[src/rtl/fetch_controller_if.sv]
// Bundle of the RAM port, instruction buffer and data-access signals of fetch_controller.
// master = the controller, slave = RAM, decoder and execution datapath.
interface fetch_controller_if #(
  parameter int ADDR_BITS = 8,
  parameter int DATA_BITS = 8
);
  logic [ADDR_BITS-1:0]   mem_addr;
  logic                   mem_rd_en;
  logic                   mem_wr_en;
  logic [DATA_BITS-1:0]   mem_wdata;
  logic [DATA_BITS-1:0]   mem_rdata;

  // ir_valid/ir_ready: ir_valid rises only when ir holds a complete instruction;
  // a transfer happens on each edge with ir_valid & ir_ready; ir, ir_addr hold while valid.
  logic [2*DATA_BITS-1:0] ir;
  logic [ADDR_BITS-1:0]   ir_addr;
  logic                   ir_valid;
  logic                   ir_ready;

  logic                   redirect_en;
  logic [ADDR_BITS-1:0]   redirect_addr;
  logic                   halt;

  logic                   data_req;
  logic                   data_we;
  logic [ADDR_BITS-1:0]   data_addr;
  logic [DATA_BITS-1:0]   data_wdata;
  logic                   data_gnt;
  logic [DATA_BITS-1:0]   data_rdata;
  logic                   data_rvalid;

  modport master (
    output mem_addr, mem_rd_en, mem_wr_en, mem_wdata,
    output ir, ir_addr, ir_valid,
    output data_gnt, data_rdata, data_rvalid,
    input  mem_rdata, ir_ready, redirect_en, redirect_addr, halt,
    input  data_req, data_we, data_addr, data_wdata
  );

  modport slave (
    input  mem_addr, mem_rd_en, mem_wr_en, mem_wdata,
    input  ir, ir_addr, ir_valid,
    input  data_gnt, data_rdata, data_rvalid,
    output mem_rdata, ir_ready, redirect_en, redirect_addr, halt,
    output data_req, data_we, data_addr, data_wdata
  );
endinterface

[src/rtl/fetch_controller.sv]
// Instruction fetch sequencer and single-port RAM arbiter: 16-bit big-endian
// instructions fetched as two bytes, with data loads/stores taking priority.
module fetch_controller #(
  parameter int ADDR_BITS = 8,
  parameter int DATA_BITS = 8
) (
  input  logic               clk,
  input  logic               reset,
  fetch_controller_if.master bus,
  output logic [1:0]         o_dbg_state
);

  typedef enum logic [1:0] {
    IDLE      = 2'd0,
    FETCH_LO  = 2'd1,
    FETCH_CAP = 2'd2,
    DATA_RD   = 2'd3
  } state_t;

  state_t                 r_state;
  state_t                 w_next;
  logic [ADDR_BITS-1:0]   r_ip;
  logic [DATA_BITS-1:0]   r_hi;
  logic [2*DATA_BITS-1:0] r_ir;
  logic [ADDR_BITS-1:0]   r_ir_addr;
  logic                   r_ir_valid;
  logic [DATA_BITS-1:0]   r_rdata;
  logic                   r_rvalid;
  logic                   r_abort;

  logic [ADDR_BITS-1:0]   w_mem_addr;
  logic                   w_rd_en;
  logic                   w_wr_en;
  logic [DATA_BITS-1:0]   w_wdata;
  logic                   w_gnt;
  logic                   w_fetch_start;

  always_ff @(posedge clk or posedge reset) begin
    if (reset) r_state <= IDLE;
    else       r_state <= w_next;
  end

  always_comb begin
    w_next        = r_state;
    w_mem_addr    = r_ip;
    w_rd_en       = 1'b0;
    w_wr_en       = 1'b0;
    w_wdata       = '0;
    w_gnt         = 1'b0;
    w_fetch_start = 1'b0;
    case (r_state)
      IDLE: begin
        if (bus.data_req) begin
          w_mem_addr = bus.data_addr;
          w_wr_en    = bus.data_we;
          w_rd_en    = !bus.data_we;
          w_wdata    = bus.data_wdata;
          w_gnt      = 1'b1;
          w_next     = bus.data_we ? IDLE : DATA_RD;
        end else if (!bus.halt && !r_ir_valid) begin
          w_rd_en       = 1'b1;
          w_fetch_start = 1'b1;
          w_next        = FETCH_LO;
        end
      end
      FETCH_LO: begin
        // The low-byte read is still issued when this fetch is being thrown away.
        w_mem_addr = r_ip + ADDR_BITS'(1);
        w_rd_en    = 1'b1;
        w_next     = (bus.redirect_en || r_abort) ? IDLE : FETCH_CAP;
      end
      FETCH_CAP: w_next = IDLE;
      DATA_RD:   w_next = IDLE;
      default:   w_next = IDLE;
    endcase
    if (reset) begin
      w_rd_en = 1'b0;
      w_wr_en = 1'b0;
      w_gnt   = 1'b0;
    end
  end

  always_ff @(posedge clk or posedge reset) begin
    if (reset) begin
      r_ip       <= '0;
      r_hi       <= '0;
      r_ir       <= '0;
      r_ir_addr  <= '0;
      r_ir_valid <= 1'b0;
      r_rdata    <= '0;
      r_rvalid   <= 1'b0;
      r_abort    <= 1'b0;
    end else begin
      // A fetch launched in the same cycle as a branch is on the wrong path.
      r_abort  <= w_fetch_start && bus.redirect_en;
      r_rvalid <= (r_state == DATA_RD);
      if (r_state == DATA_RD)  r_rdata <= bus.mem_rdata;
      if (r_state == FETCH_LO) r_hi    <= bus.mem_rdata;
      if (bus.redirect_en) begin
        r_ip       <= bus.redirect_addr;
        r_ir_valid <= 1'b0;
      end else if (r_state == FETCH_CAP) begin
        r_ir       <= {r_hi, bus.mem_rdata};
        r_ir_addr  <= r_ip;
        r_ip       <= r_ip + ADDR_BITS'(2);
        r_ir_valid <= 1'b1;
      end else if (r_ir_valid && bus.ir_ready) begin
        r_ir_valid <= 1'b0;
      end
    end
  end

  assign bus.mem_addr    = w_mem_addr;
  assign bus.mem_rd_en   = w_rd_en;
  assign bus.mem_wr_en   = w_wr_en;
  assign bus.mem_wdata   = w_wdata;
  assign bus.data_gnt    = w_gnt;
  assign bus.ir          = r_ir;
  assign bus.ir_addr     = r_ir_addr;
  assign bus.ir_valid    = r_ir_valid;
  assign bus.data_rdata  = r_rdata;
  assign bus.data_rvalid = r_rvalid;
  assign o_dbg_state     = r_state;

endmodule

[src/flat_wrapper.sv]
// flat-port wrapper written by rule: the top's interface ports become plain ports
module fetch_controller_flat 
#(
  parameter int ADDR_BITS = 8,
  parameter int DATA_BITS = 8
)
  (clk, reset, o_dbg_state, bus_mem_addr, bus_mem_rd_en, bus_mem_wr_en, bus_mem_wdata, bus_ir, bus_ir_addr, bus_ir_valid, bus_data_gnt, bus_data_rdata, bus_data_rvalid, bus_mem_rdata, bus_ir_ready, bus_redirect_en, bus_redirect_addr, bus_halt, bus_data_req, bus_data_we, bus_data_addr, bus_data_wdata);
  fetch_controller_if #(.ADDR_BITS(ADDR_BITS), .DATA_BITS(DATA_BITS)) bus_i ();
  input  logic clk;
  input  logic reset;
  output logic [1:0] o_dbg_state;
  output wire logic [$bits(bus_i.mem_addr)-1:0] bus_mem_addr;
  output wire logic [$bits(bus_i.mem_rd_en)-1:0] bus_mem_rd_en;
  output wire logic [$bits(bus_i.mem_wr_en)-1:0] bus_mem_wr_en;
  output wire logic [$bits(bus_i.mem_wdata)-1:0] bus_mem_wdata;
  output wire logic [$bits(bus_i.ir)-1:0] bus_ir;
  output wire logic [$bits(bus_i.ir_addr)-1:0] bus_ir_addr;
  output wire logic [$bits(bus_i.ir_valid)-1:0] bus_ir_valid;
  output wire logic [$bits(bus_i.data_gnt)-1:0] bus_data_gnt;
  output wire logic [$bits(bus_i.data_rdata)-1:0] bus_data_rdata;
  output wire logic [$bits(bus_i.data_rvalid)-1:0] bus_data_rvalid;
  input wire logic [$bits(bus_i.mem_rdata)-1:0] bus_mem_rdata;
  input wire logic [$bits(bus_i.ir_ready)-1:0] bus_ir_ready;
  input wire logic [$bits(bus_i.redirect_en)-1:0] bus_redirect_en;
  input wire logic [$bits(bus_i.redirect_addr)-1:0] bus_redirect_addr;
  input wire logic [$bits(bus_i.halt)-1:0] bus_halt;
  input wire logic [$bits(bus_i.data_req)-1:0] bus_data_req;
  input wire logic [$bits(bus_i.data_we)-1:0] bus_data_we;
  input wire logic [$bits(bus_i.data_addr)-1:0] bus_data_addr;
  input wire logic [$bits(bus_i.data_wdata)-1:0] bus_data_wdata;
  assign bus_mem_addr = bus_i.mem_addr;
  assign bus_mem_rd_en = bus_i.mem_rd_en;
  assign bus_mem_wr_en = bus_i.mem_wr_en;
  assign bus_mem_wdata = bus_i.mem_wdata;
  assign bus_ir = bus_i.ir;
  assign bus_ir_addr = bus_i.ir_addr;
  assign bus_ir_valid = bus_i.ir_valid;
  assign bus_data_gnt = bus_i.data_gnt;
  assign bus_data_rdata = bus_i.data_rdata;
  assign bus_data_rvalid = bus_i.data_rvalid;
  assign bus_i.mem_rdata = bus_mem_rdata;
  assign bus_i.ir_ready = bus_ir_ready;
  assign bus_i.redirect_en = bus_redirect_en;
  assign bus_i.redirect_addr = bus_redirect_addr;
  assign bus_i.halt = bus_halt;
  assign bus_i.data_req = bus_data_req;
  assign bus_i.data_we = bus_data_we;
  assign bus_i.data_addr = bus_data_addr;
  assign bus_i.data_wdata = bus_data_wdata;
  fetch_controller #(.ADDR_BITS(ADDR_BITS), .DATA_BITS(DATA_BITS)) u_core (.clk(clk), .reset(reset), .bus(bus_i), .o_dbg_state(o_dbg_state));
endmodule
[config.mk]
export PLATFORM = asap7
export DESIGN_NAME = fetch_controller_flat
export DESIGN_NICKNAME = d
export VERILOG_FILES = /design/src/rtl/fetch_controller_if.sv /design/src/rtl/fetch_controller.sv /design/src/flat_wrapper.sv
export SDC_FILE = /design/constraint.sdc
export NUM_CORES = 1
export LEC_CHECK = 0
export BUFFER_PORTS_ARGS = -buffer_cell BUFx2_ASAP7_75t_R
export CORE_MARGIN = 2.5
export CORE_UTILIZATION = 30
export CORNER = BC
export CTS_CLUSTER_SIZE = 24
export DETAILED_ROUTE_END_ITERATION = 10
export GPL_ROUTABILITY_DRIVEN = 0
export MAX_ROUTING_LAYER = M5
export SYNTH_ARGS = -nofsm -noshare
export SYNTH_HDL_FRONTEND = slang
export SYNTH_SLANG_ARGS = --single-unit
[constraint.sdc]
# times in ps, capacitances in fF
create_clock -name clk -period 270 [get_ports clk]
set_clock_uncertainty 15 [all_clocks]
set_input_delay 40.5 -clock clk [delete_from_list [all_inputs] [get_ports clk]]
set_output_delay 40.5 -clock clk [all_outputs]
set_load 2 [all_outputs]
==> results of run 1 <==
## area by class of cell
class / instances / share of cell area
flip-flops and latches: 53 / 0.3601
multi-input cells: 173 / 0.3154
repair buffers: 131 / 0.1813
well taps: 84 / 0.04390
inverters: 51 / 0.04181
tie cells: 53 / 0.04155
clock buffers: 6 / 0.01333
clock inverters: 2 / 0.002613
## routing by layer
metal  wire, um  track usage
M2          397      0.09336
M5           67      0.02015
M3          514      0.09561
M6            0            -
M7            0            -
M4          155      0.03111
## critical path, stage by stage (launching register included)
cell	delay [ps]
DFFASRHQNx1	47
OR4x1	32
OR3x1	25
OR3x1	21
AO221x2	25
BUFx6f	13
## where the power goes
| part | total, uW | switching, uW | leakage [uW] | internal, uW |
|---|---|---|---|---|
| sequential | 509 | 49.8 | 0.00638 | 459 |
| clock | 169 | 94.9 | 0.000707 | 73.7 |
| combinational | 590 | 284 | 0.0214 | 306 |
## worst paths after layout
check,endpoint,slack [ps],cells past startpoint
setup / recovery,bus_mem_addr[7],5,5
hold / removal,u_core.r_ip[0],1,3
max in group asynchronous,u_core.r_ip[4],155,5
min in group asynchronous,u_core.r_abort,6,4
hold reg to reg,u_core.o_dbg_state[1],31,1
setup reg to reg,u_core.r_ip[7],47,7
## cells by family after synthesis
family | after synthesis | share of synthesized area
AOI/OAI and AO/OA | 74 | 0.1940
xor gates and xnor gates | 6 | 0.02354
buffers and inverters | 70 | 0.09628
DFF | 53 | 0.4842
other | 1 | 0.001054
and+or+nand+nor | 93 | 0.2010
## sequential cells by signal (all words and copies together), names as in the netlist
name / count
u_core.r_abort: 1
u_core.r_hi: 8
u_core.bus.ir_valid: 1
u_core.bus.ir: 16
u_core.bus.data_rdata: 8
u_core.bus.ir_addr: 8
u_core.r_ip: 8
u_core.bus.data_rvalid: 1
u_core.o_dbg_state: 2
## cell usage after synthesis
master / number
AOI21x1: 1
BUFx2: 12
AND3x1: 7
AO31x2: 1
OAI21x1: 2
AO221x1: 1
NAND2x2: 1
OR2x2: 10
OR3x1: 18
AND5x1: 1
AND4x1: 2
TIEHIx1: 1
AO22x1: 1
XNOR2x1: 1
AO21x1: 13
NOR2x1: 3
DFFASRHQNx1: 53
OA21x2: 44
OR4x1: 4
XNOR2x2: 5
OR5x1: 1
AO221x2: 1
BUFx3: 3
OA211x2: 3
OAI22x1: 1
INVx1: 48
AO222x2: 2
AOI221x1: 1
BUFx6f: 4
INVx2: 3
AND2x2: 21
AO32x1: 3
NAND2x1: 25
## repair_timing
| item | 4_1_cts | 5_1_grt |
|---|---|---|
| cloned | 0 | 0 |
| endpoints found under the setup margin | 17 | 5 |
| hold endpoints to repair | 13 | 0 |
| resized for setup | 3 | 8 |
| hold buffers | 14 | 0 |
| setup buffers | 11 | 1 |
| pin swaps | 1 | 1 |
## per-stage QoR
stage,util,hold slack [ps],instances
2_1_floorplan,-,26.42,349
3_3_place_gp,0.3938,30.02,519
3_5_place_dp,0.3938,30.98,519
4_1_cts,0.4165,1.094,552
5_1_grt,0.4199,0.3434,553
6_report,0.4199,1.158,553
==> impl_metrics.yaml, run 1 <==
outcome:
  status: "finished, final reports clean"
synthesis:
  yosysWarnings: 1
  synth_area_leaders: "DFFASRHQNx1, OA21x2, NAND2x1"
  synth_seq_cells: 53
  avgSynthCellArea_um2: 0.1397
  yosysTopAreaCell: "DFFASRHQNx1"
  ys_seq_area_frac: 0.4842
  syn_inst: 297
  synth_area_um2: 41.50
  synth_cell_types: 33
  synth.top_cell.area_share: 0.4842
place:
  dp.final_hpwl_um: 887.4
  dp_slack_ps: 30.58
  portBuffers: 93
  placed_area_um2: 52.33
pwr:
  p_leak_uw: 0.02847
  powerDensity_mw_per_mm2: 22720
  ir_drop_uv: 6094
  finalPower_uw: 1268
routing:
  drt_iter0_markers: 66
  vias: 3316
  route.detailed.drc: 0
  ant_nets: 0
  drt_pre_antenna_iters: 4
  wirelength_um: 1135
  wl_per_cell_um: 2.052
  viasPerCell: 5.996
die:
  die_h_um: 16.76
  dieArea_um2: 280.9
  pin_count: 94
  start_util: 0.3123
  fp.dieW_um: 16.76
  rows: 42
  core_um2: 132.9
min_path:
  hp-class: "primary input to flop"
  hp-start: "bus_redirect_addr[0]"
cells_and_area:
  final_common_cell: "BUFx2"
  multi_input_area_um2: 17.60
  syn2layout_area_growth_pct: 34.47
  final_cell_mix: "BUFx2, DFFASRHQNx1, TIEHIx1, INVx1, OA21x2"
  diodes: 0
  fin_area_um2: 55.80
  fillCellCount: 718
  seq_area_um2: 20.09
  final_layout_size_suffix_gt1_frac: 0.4968
  final_nets: 507
sta:
  final.setup.tns_ps: 0
  setup_slack_ps: 5.206
  slew_violations: 0
  setup_viol: 0
  rsz0062_at_grt: "true"
  final.period_utilization: 0.9807
  fmax_mhz: 3777
  finalHoldViolCount: 0
  worst_pin_slew_ps: 121.4
  slew_headroom: 0.6207
  period_needed_ps: 264.8
grt:
  grt_pass1_vias: 3169
  grt_usage: 0.06377
  grt_max_degree: 53
  globalRouteOverflowTotal: 0
  grt_pass1_wl_um: 1747
clocking:
  clock_sinks: 53
  cts_root_buf: "BUFx4"
  numCtsBuffers: 5
  cts_tree: "built"
  path_clk_slew_ps: 23
  cts.path.max_buffers: 2
  cts_htree_levels: 2
  clk_latency_ps: 45
critical_path:
  crit_fanout: 2
  startpoint_type: "flop"
  startpoint: "u_core.r_ip[0]"
  crit_type: "flop to primary output"
  required_ps: 215
  end_kind: "primary output"
  worst_ep_arrival_time_ps: 209
  reg2reg_from: "u_core.r_ip[1]"
flow_run:
  drv_cap: 0
No activity file was read; power rests on OpenSTA's default activity.
==> inputs of run 2 (changes only) <==
- CTS_CLUSTER_DIAMETER: unset -> 10
- REMOVE_ABC_BUFFERS: unset -> 1
==> run 2 against run 1 <==
Net effect: hold slack improved by 0.15 ps; worst setup slack gained 0.94 ps; power grew 0.84%; sequential share of layout area fell by 0.51 points; largest power group unchanged; largest cell class unchanged; fmax rose by 0.36%; combinational power increased by 1%; critical endpoint unchanged; non-clock buffer count grew 6.
==> impl_metrics.yaml, run 2 (synthesized netlist as in run 1, its figures left out) <==
cells_and_area:
  diodes: 0
  largest_register_ffs: 16
  fin_cells: 559
  final_common_cell: "BUFx2"
  final_cell_mix: "BUFx2, DFFASRHQNx1, TIEHIx1, INVx1, OA21x2"
  fin_area_um2: 56.60
  final_nets: 513
  syn2layout_area_growth_pct: 36.40
  fillCellCount: 714
  final_layout_size_suffix_gt1_frac: 0.5074
critical_path:
  crit_fanout: 2
  crit_chain: "OR4x1 -> OR3x1 -> OR3x1 -> AO221x2 -> BUFx3"
  crit_type: "flop to primary output"
  cpMostUsedCell: "OR3x1"
  startpoint_type: "flop"
  critical-path-slowest-cell: "DFFASRHQNx1"
  worst_ep_arrival_time_ps: 208
  critical-path-max-stage-delay_ps: 49
  required_ps: 215
  r2r_slack_ps: 40
  end_kind: "primary output"
die:
  die_h_um: 16.76
  core_um2: 132.9
  start_util: 0.3123
  rows: 42
  dieArea_um2: 280.9
  pin_count: 94
  fp.dieW_um: 16.76
clocking:
  cts_root_buf: "BUFx4"
  clock_sinks: 53
  path_clk_slew_ps: 23
  numCtsBuffers: 5
  cts_tree: "built"
  cts.path.max_buffers: 2
  cts_htree_levels: 2
  clk_latency_ps: 45
min_path:
  hp-class: "primary input to flop"
sta:
  slew_violations: 0
  period_needed_ps: 263.9
  final.period_utilization: 0.9772
  fmax_mhz: 3790
  worst_pin_slew_ps: 92.89
  finalHoldViolCount: 0
  setup_viol: 0
  rsz0062_at_grt: "false"
  slew_headroom: 0.7097
place:
  placed_area_um2: 52.56
  dpl.cell_count: 521
  portBuffers: 93
  dp.final_hpwl_um: 880.1
routing:
  drt_pre_antenna_iters: 4
  wl_per_cell_um: 2.047
  viasPerCell: 5.801
  ant_nets: 0
  route.detailed.drc: 0
  vias: 3243
  wirelength_um: 1144
  drt_iter0_markers: 63
grt:
  grt_pass1_vias: 2989
  grt_usage: 0.06323
  globalRouteOverflowTotal: 0
  grt_pass1_wl_um: 1722
  grt_max_degree: 39
pwr:
  ir_drop_uv: 4167
  finalPower_uw: 1278
  powerDensity_mw_per_mm2: 22580
  p_leak_uw: 0.02903
flow_run:
  drv_cap: 0
outcome:
  status: "finished, final reports clean"
-- run 2: cell type report --
class                           count  area (um2)  share of cell area
Tie cell                           53       2.318             0.04096
Clock buffer                        6      0.6853             0.01211
Tap cell                           84       2.449             0.04328
Sequential cell                    53       20.09              0.3550
Multi-Input combinational cell    173       17.67              0.3122
Clock inverter                      2      0.4082            0.007213
Inverter                           51       2.304             0.04070
Timing Repair Buffer              137       10.67              0.1886
-- run 2: where the power goes --
group	switching [uW]	internal (uW)
clock network	104	67.7
registers	49.9	459
logic	287	311
total	441	837
-- run 2: per-stage QoR --
stage | TNS (ps) | hold slack [ps] | utilization | setup WS [ps]
3_3_place_gp | 0 | 28.87 | 0.3955 | 36.73
5_1_grt | 0 | 0.1458 | 0.4259 | 1.222
6_report | 0 | 1.303 | 0.4259 | 6.143
2_1_floorplan | -373.0 | 24.29 | - | -15.54
3_5_place_dp | 0 | 28.75 | 0.3955 | 33.68
4_1_cts | 0 | 0.1638 | 0.4200 | 0.8877
-- run 2: final timing paths --
| kind | start | to | cells past startpoint |
|---|---|---|---|
| max in group asynchronous | reset | u_core.bus.ir[0] | 4 |
| min in group asynchronous | reset | u_core.r_ip[3] | 3 |
| worst min register to register | u_core.r_abort | u_core.o_dbg_state[1] | 1 |
| worst min-delay path | bus_redirect_addr[0] | u_core.r_ip[0] | 3 |
| worst max-delay path | u_core.r_ip[1] | bus_mem_addr[7] | 5 |
| worst max register to register | u_core.o_dbg_state[0] | u_core.bus.ir[8] | 7 |
-- run 2: routing by layer --
layer  global-route usage  wire [um]  vias up
M7                      -          0        -
M6                      -          0        0
M5                0.02372         89        0
M4                0.02222        100       79
M3                0.09392        536      160
M2                0.09806        417     1744
M1                      -          -     1260
-- run 2: critical path, delay by kind of cell, from the launching register on --
kind / cells / cell delay, ps
compound gates: 1 / 23
buf+inv: 1 / 15
flops: 1 / 49
simple gates: 3 / 76
-- run 2: timing repair --
action | 4_1_cts | 5_1_grt
hold buffers | 14 | 1
gates resized for setup | 1 | 8
endpoints found under the hold margin | 19 | 1
endpoints found under the setup margin | 16 | 15
pin swaps | 1 | 1
setup buffers | 11 | 4
gates cloned | 0 | 0
==> inputs of run 3 (changes only) <==
- CORE_MARGIN: 2.5 -> unset
==> run 3 against run 2 <==
Net effect: critical endpoint unchanged; sequential share of layout area down 0.13 points; utilization down 0.84 points; critical path depth unchanged; routed wire length down 13%; sequential power about the same; design area up 0.36%; global-route usage up 2.1 points; clock power up 10%; non-clock buffer count up 4; register-to-register slack better by 25 ps.
==> impl_metrics.yaml, run 3 (synthesized netlist as in run 1, its figures left out) <==
pwr:
  p_leak_uw: 0.02916
  powerDensity_mw_per_mm2: 22670
  finalPower_uw: 1288
  ir_drop_uv: 4704
sta:
  finalHoldViolCount: 0
  setup_slack_ps: 3.867
  final.setup.tns_ps: 0
  setup_viol: 0
  rsz0062_at_grt: "true"
  final.period_utilization: 0.9857
  slew_headroom: 0.7929
  slew_violations: 0
  whs_ps: 0.9545
  worst_pin_slew_ps: 66.29
  fmax_mhz: 3758
  period_needed_ps: 266.1
critical_path:
  r2r_cells: 6
  crit_fanout: 2
  cp.depth: 5
  cpMostUsedCell: "OR3x1"
  critical-path-max-stage-delay_ps: 49
  cp_num_buf_inv: 1
  rr_endpoint: "u_core.r_ip[7]"
  critical-path-slowest-cell: "DFFASRHQNx1"
  required_ps: 215
  crit_chain: "OR4x1 -> OR3x1 -> OR3x1 -> AO221x2 -> BUFx3"
  worst_ep_arrival_time_ps: 211
  critPathTopFamily: "simple AND/OR/NAND/NOR gates"
  startpoint_type: "flop"
  reg2reg_from: "u_core.r_ip[3]"
  r2r_slack_ps: 66
  end_kind: "primary output"
  crit_type: "flop to primary output"
routing:
  viasPerCell: 5.860
  m3_wirelength_um: 465
  top_layer_used: "M5"
  route.m4.wl_um: 81
  wl_m2_um: 390
  route.detailed.drc: 0
  wirelength_um: 992
  wl_per_cell_um: 1.756
  drt_iter0_markers: 65
  drt_pre_antenna_iters: 3
  vias: 3311
  ant_nets: 0
grt:
  grt_usage: 0.08465
  globalRouteOverflowTotal: 0
  grt_max_degree: 30
  grt_pass1_wl_um: 1561
  grt_pass1_vias: 3170
place:
  portBuffers: 93
  dpl.cell_count: 524
  dp_slack_ps: 36.99
  dp.final_hpwl_um: 742.8
die:
  start_util: 0.3050
  rows: 43
  pin_count: 94
  dieArea_um2: 189.3
  fp.dieW_um: 13.76
  core_um2: 136.0
  die_h_um: 13.76
cells_and_area:
  final_cell_mix: "BUFx2, DFFASRHQNx1, TIEHIx1, INVx1, OA21x2"
  syn2layout_area_growth_pct: 36.89
  final_nets: 517
  largest_register_ffs: 16
  final_common_cell: "BUFx2"
  diodes: 0
  fin_cells: 565
  final_layout_size_suffix_gt1_frac: 0.5115
min_path:
  hp-class: "primary input to flop"
  hold_depth: 3
  hp-start: "bus_redirect_addr[0]"
  whs_endpoint: "u_core.r_ip[0]"
clocking:
  cts.path.max_buffers: 2
  numCtsBuffers: 5
  path_clk_slew_ps: 23
  cts_tree: "built"
  cts_root_buf: "BUFx4"
  clk_latency_ps: 46
  clock_sinks: 53
  cts_htree_levels: 2
flow_run:
  drv_cap: 0
outcome:
  status: "finished, final reports clean"
run 3: how the worst max path moves through the flow:
| stage | start | endpoint |
|---|---|---|
| after floorplan | u_core.o_dbg_state[1] | u_core.bus.ir[0] |
| after global placement | u_core.r_ip[3] | bus_mem_addr[7] |
| after detailed placement | u_core.o_dbg_state[0] | bus_mem_addr[3] |
| after CTS | u_core.r_ip[1] | bus_mem_addr[6] |
| after global routing | u_core.r_ip[1] | bus_mem_addr[6] |
| final | u_core.r_ip[1] | bus_mem_addr[7] |
run 3: area by class of cell:
class / count / area (um2)
fillers: 713 / 79.24
flip-flops and latches: 53 / 20.09
multi-input cells: 173 / 17.61
repair buffers: 141 / 10.94
well taps: 86 / 2.508
inverters: 51 / 2.318
tie cells: 53 / 2.318
clock buffers: 7 / 0.9185
clock inverters: 1 / 0.1021
run 3: where the power goes:
part           total (uW)  internal, uW  switching (uW)  leakage [uW]
Combinational         588           309             278        0.0219
Clock                 190          89.5             100      0.000843
Sequential            510           459            51.4       0.00638
run 3: worst register-to-register path, delay by kind of cell, from the launching register on:
kind	cells	stage delay, ps
simple gates	2	66
flops	1	46
buf+inv	2	33
compound gates	2	31
run 3: layer usage:
| metal | GRT usage | vias to the layer above |
|---|---|---|
| M7 | - | - |
| M6 | - | 0 |
| M5 | 0.02724 | 0 |
| M4 | 0.02361 | 66 |
| M3 | 0.1263 | 192 |
| M2 | 0.1422 | 1785 |
| M1 | - | 1268 |
run 3: repair_timing:
| item | 4_1_cts | 5_1_grt |
|---|---|---|
| setup endpoints to repair | 7 | 7 |
| hold buffers | 17 | 3 |
| endpoints found under the hold margin | 17 | 3 |
| pin swaps | 1 | 3 |
| resized for setup | 3 | 10 |
| setup buffers | 9 | 4 |
run 3: per-stage QoR:
step             util  area, um2
6_report       0.4175      56.80
5_1_grt        0.4175      56.80
4_1_cts        0.4107      55.87
3_5_place_dp   0.3870      52.65
3_3_place_gp   0.3870      52.65
2_1_floorplan       -      42.05
